==> src/rtl/rnbip_pkg.sv <==
// rtl/rnbip_pkg.sv - shared op/state encodings and defaults for the RNBIP-2 data memory path
package rnbip_pkg;

    typedef enum logic [2:0] {
        OP_PUSH  = 3'd0,
        OP_POP   = 3'd1,
        OP_CALL  = 3'd2,
        OP_RET   = 3'd3,
        OP_LOAD  = 3'd4,
        OP_STORE = 3'd5
    } op_e;

    typedef enum logic [1:0] {
        IDLE = 2'd0,
        ADJ  = 2'd1,
        XFER = 2'd2,
        DONE = 2'd3
    } state_e;

    localparam int         DW_DEFAULT       = 8;
    localparam logic [7:0] SP_BASE_DEFAULT  = 8'hFF;
    localparam logic [7:0] SP_LIMIT_DEFAULT = 8'hC0;

    typedef struct packed {
        logic rd;
        logic wr;
        logic s2;
        logic s5;
    } xfer_ctrl_t;

    function automatic logic is_push(input logic [2:0] op);
        return (op == OP_PUSH) || (op == OP_CALL);
    endfunction

    function automatic logic is_pop(input logic [2:0] op);
        return (op == OP_POP) || (op == OP_RET);
    endfunction

    // Strobe/select pattern driven during the single XFER cycle of each op.
    function automatic xfer_ctrl_t xfer_ctrl(input logic [2:0] op);
        xfer_ctrl_t c;
        c = '0;
        case (op)
            OP_PUSH:         c = 4'b0111;
            OP_CALL:         c = 4'b0110;
            OP_POP, OP_RET:  c = 4'b1010;
            OP_LOAD:         c = 4'b1000;
            OP_STORE:        c = 4'b0101;
            default:         c = '0;
        endcase
        return c;
    endfunction

endpackage

==> src/rtl/sp_unit.sv <==
// rtl/sp_unit.sv - stack pointer register with inc/dec enables and full/empty flags
module sp_unit
    import rnbip_pkg::*;
#(
    parameter int            DW       = DW_DEFAULT,
    parameter logic [DW-1:0] SP_BASE  = DW'(SP_BASE_DEFAULT),
    parameter logic [DW-1:0] SP_LIMIT = DW'(SP_LIMIT_DEFAULT)
) (
    input  logic          clk,
    input  logic          rst_n,
    input  logic          inc,
    input  logic          dec,
    output logic [DW-1:0] sp,
    output logic          full,
    output logic          empty
);

    localparam logic [DW-1:0] FULL_SP = SP_LIMIT - 1'b1;

    logic [DW-1:0] sp_q;
    logic [DW-1:0] sp_d;

    always_comb begin
        sp_d = sp_q;
        if (inc) begin
            sp_d = sp_q + 1'b1;
        end else if (dec) begin
            sp_d = sp_q - 1'b1;
        end
    end

    always_ff @(posedge clk or negedge rst_n) begin
        if (!rst_n) begin
            sp_q <= SP_BASE;
        end else begin
            sp_q <= sp_d;
        end
    end

    assign sp    = sp_q;
    assign full  = (sp_q == FULL_SP);
    assign empty = (sp_q == SP_BASE);

endmodule

==> src/rtl/stack_mem_ctrl.sv <==
// rtl/stack_mem_ctrl.sv - sequencer for stack and load/store accesses to the 8-bit data memory
module stack_mem_ctrl
    import rnbip_pkg::*;
#(
    parameter int            DW       = DW_DEFAULT,
    parameter logic [DW-1:0] SP_BASE  = DW'(SP_BASE_DEFAULT),
    parameter logic [DW-1:0] SP_LIMIT = DW'(SP_LIMIT_DEFAULT)
) (
    input  logic          clk,
    input  logic          rst_n,
    input  logic          start,
    input  logic [2:0]    op,
    output logic [DW-1:0] sp_out,
    input  logic [DW-1:0] mem_rdata,
    output logic          rd,
    output logic          wr,
    output logic          s2,
    output logic          s5,
    output logic          busy,
    output logic          done,
    output logic          err,
    output logic [DW-1:0] rdata,
    output logic          rf_we,
    output logic          pc_load
);

    state_e        state_q;
    logic [2:0]    op_q;
    xfer_ctrl_t    ctrl_q;
    logic          busy_q;
    logic          done_q;
    logic          err_q;
    logic          rf_we_q;
    logic          pc_load_q;
    logic [DW-1:0] rdata_q;

    logic sp_inc;
    logic sp_dec;
    logic sp_full;
    logic sp_empty;
    logic fault;

    // Pop-type ops pre-increment in ADJ; push-type ops post-decrement on the XFER closing edge.
    assign sp_inc = (state_q == ADJ);
    assign sp_dec = (state_q == XFER) && is_push(op_q);

    assign fault = (op > 3'd5)
                || (is_push(op) && sp_full)
                || (is_pop(op) && sp_empty);

    sp_unit #(
        .DW       (DW),
        .SP_BASE  (SP_BASE),
        .SP_LIMIT (SP_LIMIT)
    ) u_sp (
        .clk   (clk),
        .rst_n (rst_n),
        .inc   (sp_inc),
        .dec   (sp_dec),
        .sp    (sp_out),
        .full  (sp_full),
        .empty (sp_empty)
    );

    always_ff @(posedge clk or negedge rst_n) begin
        if (!rst_n) begin
            state_q   <= IDLE;
            op_q      <= '0;
            ctrl_q    <= '0;
            busy_q    <= 1'b0;
            done_q    <= 1'b0;
            err_q     <= 1'b0;
            rf_we_q   <= 1'b0;
            pc_load_q <= 1'b0;
            rdata_q   <= '0;
        end else begin
            case (state_q)
                IDLE: begin
                    if (start) begin
                        op_q   <= op;
                        busy_q <= 1'b1;
                        if (fault) begin
                            state_q <= DONE;
                            done_q  <= 1'b1;
                            err_q   <= 1'b1;
                        end else if (is_pop(op)) begin
                            state_q <= ADJ;
                        end else begin
                            state_q <= XFER;
                            ctrl_q  <= xfer_ctrl(op);
                        end
                    end
                end
                ADJ: begin
                    state_q <= XFER;
                    ctrl_q  <= xfer_ctrl(op_q);
                end
                XFER: begin
                    ctrl_q <= '0;
                    if (ctrl_q.rd) begin
                        rdata_q <= mem_rdata;
                    end
                    state_q   <= DONE;
                    done_q    <= 1'b1;
                    rf_we_q   <= (op_q == OP_POP) || (op_q == OP_LOAD);
                    pc_load_q <= (op_q == OP_RET);
                end
                DONE: begin
                    state_q   <= IDLE;
                    busy_q    <= 1'b0;
                    done_q    <= 1'b0;
                    err_q     <= 1'b0;
                    rf_we_q   <= 1'b0;
                    pc_load_q <= 1'b0;
                end
                default: begin
                    state_q <= IDLE;
                end
            endcase
        end
    end

    assign rd      = ctrl_q.rd;
    assign wr      = ctrl_q.wr;
    assign s2      = ctrl_q.s2;
    assign s5      = ctrl_q.s5;
    assign busy    = busy_q;
    assign done    = done_q;
    assign err     = err_q;
    assign rf_we   = rf_we_q;
    assign pc_load = pc_load_q;
    assign rdata   = rdata_q;

endmodule

==> config.mk <==
export PLATFORM = ihp-sg13g2
export DESIGN_NAME = stack_mem_ctrl
export DESIGN_NICKNAME = d
export VERILOG_FILES = /design/src/rtl/rnbip_pkg.sv /design/src/rtl/sp_unit.sv /design/src/rtl/stack_mem_ctrl.sv
export SDC_FILE = /design/constraint.sdc
export NUM_CORES = 1
export LEC_CHECK = 0
export ABC_AREA = 1
export ABC_CLOCK_PERIOD_IN_PS = 1400
export BUFFER_PORTS_ARGS = -buffer_cell sg13g2_buf_2
export CORE_ASPECT_RATIO = 1.5
export CORE_MARGIN = 18
export CORE_UTILIZATION = 35
export CTS_BUF_LIST = sg13g2_buf_16
export DETAILED_ROUTE_END_ITERATION = 12
export GPL_ROUTABILITY_DRIVEN = 0
export GPL_TIMING_DRIVEN = 0
export PLACE_DENSITY = 0.61
export SLEW_MARGIN = 10
export SYNTH_ARGS = -nofsm -noshare
export SYNTH_HDL_FRONTEND = slang
export SYNTH_SLANG_ARGS = --single-unit
==> constraint.sdc <==
create_clock -name clk -period 1.4 [get_ports clk]
set_clock_uncertainty 0.05 [all_clocks]
set_input_delay 0.14 -clock clk [delete_from_list [all_inputs] [get_ports clk]]
set_output_delay 0.14 -clock clk [all_outputs]
set_load 0.01 [all_outputs]
==> results of run 1 <==
==> cell type report <==
cell class | instances | share of cell area
sequential | 30 | 0.395
buffer | 2 | 0.00827
clock buffer | 9 | 0.109
multi-input combinational | 126 | 0.326
inverter | 26 | 0.0418
timing repair buffer | 48 | 0.117
clock inverter | 2 | 0.00292
==> stage by stage <==
step,util,hold WS (ns)
2_1_floorplan,-,0.187
3_3_place_gp,0.399,0.228
5_1_grt,0.463,0.121
6_report,0.463,0.126
3_5_place_dp,0.405,0.233
4_1_cts,0.459,0.116
==> power by group through the flow <==
| stage | Sequential, mW | Clock, mW | Combinational [mW] |
|---|---|---|---|
| after floorplan | 1.91 | 0 | 0.958 |
| after global routing | 1.95 | 1.31 | 1.70 |
| final | 1.91 | 1.25 | 1.51 |
| after global placement | 1.91 | 0 | 1.44 |
| after detailed placement | 1.92 | 0 | 1.48 |
| after CTS | 1.91 | 1.27 | 1.49 |
==> cells in the final DEF (no fill, tap or decap), types with 2 or more instances in the layout <==
cell type  Yosys  routed
buf_16         0       9
nor2_1        18      18
buf_1          1       9
dfrbpq_1      30      28
a22oi_1        5       5
nand2_2        3       3
mux2_1        10      10
nor2_2         4       4
buf_2          0      39
inv_4          2       2
xnor2_1        5       5
a21oi_2        1       2
a21oi_1       14      13
buf_8          1       2
nand4_1        2       2
inv_2          1       2
o21ai_1       13      13
inv_1         23      24
nand3_1       12      12
nand2_1       29      29
nor2b_1        2       2
or2_1          2       2
nor3_1         2       2
dfrbpq_2       0       2
==> kinds of logic (layout without fill, tap and decap cells) <==
group                  count (synthesis)  after routing  share of synthesized area
flip-flops                            30             30                      0.513
AND/OR/NAND/NOR                       78             78                      0.224
AO/OA/AOI/OAI                         33             33                      0.110
buffers and inverters                 28             87                     0.0646
XOR/XNOR                               5              5                     0.0253
multiplexers                          10             10                     0.0633
==> flip-flops by register name, summed over array words and instances, names as in the netlist <==
name	count
rd	1
op_q	3
rdata	8
s2	1
done	1
err	1
s5	1
busy	1
wr	1
rf_we	1
u_sp.sp	8
pc_load	1
state_q	2
==> worst max-delay path by stage <==
stage,startpoint,slack (ns),cells past startpoint,endpoint
after floorplan,state_q[0]$_DFFE_PN0P_,0.27,11,u_sp.sp[7]$_DFFE_PN1P_
after global placement,state_q[0]$_DFFE_PN0P_,0.12,11,u_sp.sp[7]$_DFFE_PN1P_
after detailed placement,state_q[0]$_DFFE_PN0P_,-0.08,9,u_sp.sp[5]$_DFFE_PN1P_
after CTS,state_q[1]$_DFFE_PN0P_,0.006,12,u_sp.sp[7]$_DFFE_PN1P_
after global routing,state_q[0]$_DFFE_PN0P_,0.005,13,u_sp.sp[7]$_DFFE_PN1P_
final,state_q[0]$_DFFE_PN0P_,0.12,13,u_sp.sp[7]$_DFFE_PN1P_
==> metal layers <==
layer,wire [um],up-vias
Metal5,0,-
Metal1,-,750
Metal2,3110,589
Metal3,2280,19
Metal4,122,0
==> critical path: cells and delay by family (launching register included) <==
kind | cells | cell delay, ns
simple gates | 8 | 0.56
flops | 1 | 0.22
buf+inv | 5 | 0.33
==> repair_timing <==
item,in CTS,in global routing
setup buffers,1,2
cloned,0,0
setup endpoints to repair,6,6
pin swaps,1,1
gates resized for setup,1,7
==> flow_summary.yaml, run 1 <==
logic_synthesis:
  synth_top_flop_cell: "dfrbpq_1"
  yosysTopAreaCellShare: 0.513
  syn_inst: 184
  yosys-top-cells-count: "30 x dfrbpq_1, 29 x nand2_1, 23 x inv_1"
  ys_types: 25
  avgSynthCellArea_um2: 15.6
  synthesis.area_um2: 2860
  synthesis.nets: 198
  yosysTopAreaCell: "dfrbpq_1"
  ys_ff_latch: 30
  synth_warnings: 1
  synth_area_leaders: "dfrbpq_1 51%, nand2_1 7.3%, mux2_1 6.3%"
  yosysMostFrequentCell: "dfrbpq_1"
  seq_area_frac_synth: 0.513
global_routing:
  globalRoutemetal3Util: 0.0717
  grt_max_degree: 9
  first_global_vias: 1391
  gr-usage-metal2: 0.140
  grtUsagemetal4: 0
  grt_antenna_before_repair: 0
  grt_overflow_total: 0
  grt_usage: 0.0505
  grt_pass1_wl_mm: 8.56
  top_usage_layer: "Metal2"
cts:
  insertion_delay_ns: 0.16
  clkSinkCount: 30
  cts_tree: "built"
  holdBufCountCts: 0
  clk_pin_slew_ns: 0.02
  htreeDepth: 3
  cts_max_path_buffers: 2
  clock-root-buffer: "buf_16"
  cts_made_buffers: 9
timing:
  finalCriticalPeriod_ns: 1.28
  setup_viol: 0
  finalCritPeriodShare: 0.911
  drv_fanout: 0
  drv_slew: 0
  rsz0062_at_grt: "no"
  setup_slack_ns: 0.125
  max_freq_ghz: 0.784
  finalSetupTns_ns: 0
  hold_viol_final: 0
  max-slew-margin-rel: 0.875
  tightest_slew_ns: 0.314
cells_and_area:
  drive_above_1_share: 0.272
  antenna_cells: 0
  fillers: 503
  fin_nets: 257
  layoutNonFillerInstCount: 243
  design_area_um2: 3730
  area_growth_pct: 30.2
  multi_input_area_um2: 1220
  area.sequential_um2: 1470
drt:
  wire_per_inst_um: 22.7
  ant_nets: 0
  wirelength_mm: 5.52
  drt_iter0_drc: 65
  first_pass_iters: 4
  vias: 1358
  vias_per_cell: 5.59
  drc_errors: 0
worst_setup_path:
  path_max_fanout: 6
  cp.required_ns: 1.39
  rr_worst_depth: 13
  r2r_slack_ns: 0.12
  cp-start-kind: "flop"
  r2r-end: "u_sp.sp[7]$_DFFE_PN1P_"
  crit_top_cell: "nand2_1"
  cp_slowest_stage_delay_ns: 0.22
  r2r-start: "state_q[0]$_DFFE_PN0P_"
  cp.arrival_ns: 1.27
  worstPathCellList: "inv_4, nor2_2, buf_8, inv_4, nor2_1, inv_2, nand4_1, buf_1, nand3_1, nand2_1, nand2_1, nand2_1, nand2_1"
  crit_slowest_cell: "dfrbpq_2"
  crit_type: "flop to flop"
  crit_path_end_kind: "flop"
power:
  internal_power_mw: 3.34
  power.net_switching_mw: 1.33
  p_sw_frac: 0.285
  pwr-share-clk: 0.267
  seqPwrFrac: 0.409
  p_comb_frac: 0.324
  p_total_mw: 4.67
  peakVddDrop_mv: 3.63
  power_density_nw_per_um2: 1250
  p_leak_nw: 292
hold_path:
  whs_endpoint: "op_q[2]$_DFFE_PN0P_"
  worstHoldPathCells: 3
  min_from: "op[2]"
  hold_path.class: "input pin to flop"
die:
  start_util: 0.356
  die_x_um: 110
  coreArea_um2: 8050
  die_h_um: 147
  rows: 29
  num_io_pins: 39
  n_tap_cell: 0
  dieArea_um2: 16100
placed_design:
  placed_area_um2: 3260
  preCtsSetupSlack_ns: -0.0807
  placed_cells: 229
  dp_hpwl_mm: 4.37
  io_buffers: 38
flow_run:
  max_cap_viol_count: 0
outcome:
  status: "complete, no violations"
(Power assumes the default switching activity.)
==> run 2: changes to the inputs <==
- ABC_CLOCK_PERIOD_IN_PS: 1400 -> 1360
- clock period: 1.4 -> 1.36 ns (I/O delays scaled with it)
==> flow_summary.yaml, run 2 (same netlist as run 1, synthesis figures left out) <==
drt:
  wirelength_mm: 5.55
  vias_per_cell: 5.51
  wire_per_inst_um: 22.8
  vias: 1340
  drt_iter0_drc: 82
  ant_nets: 0
  first_pass_iters: 4
  drc_errors: 0
outcome:
  status: "complete, no violations"
global_routing:
  first_global_vias: 1391
  grt_overflow_total: 0
  grt_pass1_wl_mm: 8.56
  grt_usage: 0.0505
  grt_max_degree: 9
  grt_antenna_before_repair: 0
placed_design:
  io_buffers: 38
  placed_cells: 229
  dp_hpwl_mm: 4.37
timing:
  hold_viol_final: 0
  rsz0062_at_grt: "yes"
  max_freq_ghz: 0.792
  max-slew-margin-rel: 0.875
  finalCriticalPeriod_ns: 1.26
  tightest_slew_ns: 0.314
  drv_fanout: 0
  finalCritPeriodShare: 0.929
  drv_slew: 0
  setup_viol: 0
  whs_ns: 0.122
cts:
  cts_max_path_buffers: 2
  holdBufCountCts: 0
  insertion_delay_ns: 0.16
  cts_made_buffers: 9
  htreeDepth: 3
  clock-root-buffer: "buf_16"
  clkSinkCount: 30
  clk_pin_slew_ns: 0.02
  cts_tree: "built"
die:
  num_io_pins: 39
  n_tap_cell: 0
  rows: 29
  die_h_um: 147
  dieArea_um2: 16100
  start_util: 0.356
  coreArea_um2: 8050
  die_x_um: 110
cells_and_area:
  fillers: 504
  layout_common_cells: "40 x buf_2, 28 x dfrbpq_1, 27 x nand2_1, 24 x inv_1, 15 x nor2_1"
  mostFrequentLayoutCell: "buf_2"
  fin_nets: 257
  area_growth_pct: 30.9
  final_util: 0.466
  antenna_cells: 0
  drive_above_1_share: 0.296
  layoutNonFillerInstCount: 243
worst_setup_path:
  cp.required_ns: 1.35
  crit_path_end_kind: "flop"
  cp-start-kind: "flop"
  path_max_fanout: 5
  cp.arrival_ns: 1.25
  crit_type: "flop to flop"
power:
  power_density_nw_per_um2: 1290
  peakVddDrop_mv: 4.12
  p_leak_nw: 291
flow_run:
  max_cap_viol_count: 0
hold_path:
  hold_path.class: "input pin to flop"
run 2: timing repair:
item | in CTS | in global routing
resized for setup | 2 | 12
setup buffers | 1 | 2
endpoints found under the hold margin | 0 | 0
pin swaps | 1 | 3
endpoints found under the setup margin | 6 | 6
run 2: final timing paths:
kind                       cells after the start                   start  slack [ns]                      to
setup / recovery                              13  state_q[0]$_DFFE_PN0P_         0.1  u_sp.sp[7]$_DFFE_PN1P_
hold reg to reg                                2          s2$_DFFE_PN0P_        0.24          s2$_DFFE_PN0P_
hold / removal                                 3                   op[2]        0.12     op_q[2]$_DFFE_PN0P_
setup reg to reg                              13  state_q[0]$_DFFE_PN0P_         0.1  u_sp.sp[7]$_DFFE_PN1P_
max in group asynchronous                      4                   rst_n        0.45    rdata[5]$_DFFE_PN0P_
min in group asynchronous                      2                   rst_n        0.24    rdata[6]$_DFFE_PN0P_
run 2: cell type report:
| class | count | area (um^2) | area share |
|---|---|---|---|
| Clock buffer | 9 | 408 | 0.109 |
| Clock inverter | 2 | 10.9 | 0.00290 |
| Inverter | 26 | 156 | 0.0416 |
| Multi-Input combinational cell | 126 | 1230 | 0.329 |
| Buffer | 2 | 30.8 | 0.00822 |
| Timing Repair Buffer | 48 | 437 | 0.117 |
| Sequential cell | 30 | 1470 | 0.393 |
run 2: critical path, stage by stage, from the launching register on:
cell      delay, ns
dfrbpq_2       0.22
inv_4          0.03
nor2_2         0.09
buf_8          0.11
nor2_2         0.04
a21oi_2        0.09
nand2_2        0.08
nand4_1        0.08
buf_1          0.09
nand3_1        0.08
nand2_2        0.06
nand2_1        0.05
nand2_1        0.04
nand2_1        0.04
run 2: metal layers:
| layer | global-route usage | wire [um] | share of wire | vias up |
|---|---|---|---|---|
| Metal1 | - | - | - | 750 |
| Metal2 | 0.140 | 3210 | 0.58 | 581 |
| Metal3 | 0.0717 | 2260 | 0.41 | 9 |
| Metal4 | 0 | 89 | 0.016 | 0 |
| Metal5 | 0 | 0 | 0 | - |
run 2: stage by stage:
| stage | setup TNS, ns | cell area, um^2 | setup WS (ns) | total power [mW] |
|---|---|---|---|---|
| 3_5_place_dp | -0.590 | 3260 | -0.121 | 3.49 |
| 4_1_cts | 0 | 3690 | 0.000619 | 4.81 |
| 2_1_floorplan | 0 | 2860 | 0.233 | 2.96 |
| 6_report | 0 | 3750 | 0.0970 | 4.83 |
| 5_1_grt | -0.00183 | 3750 | -0.00183 | 5.12 |
| 3_3_place_gp | 0 | 3210 | 0.0842 | 3.45 |
run 2: report_power, final:
part	internal [mW]	switching, mW
Combinational	0.708	0.872
Sequential	1.78	0.188
Clock	0.962	0.321
Total	3.45	1.38
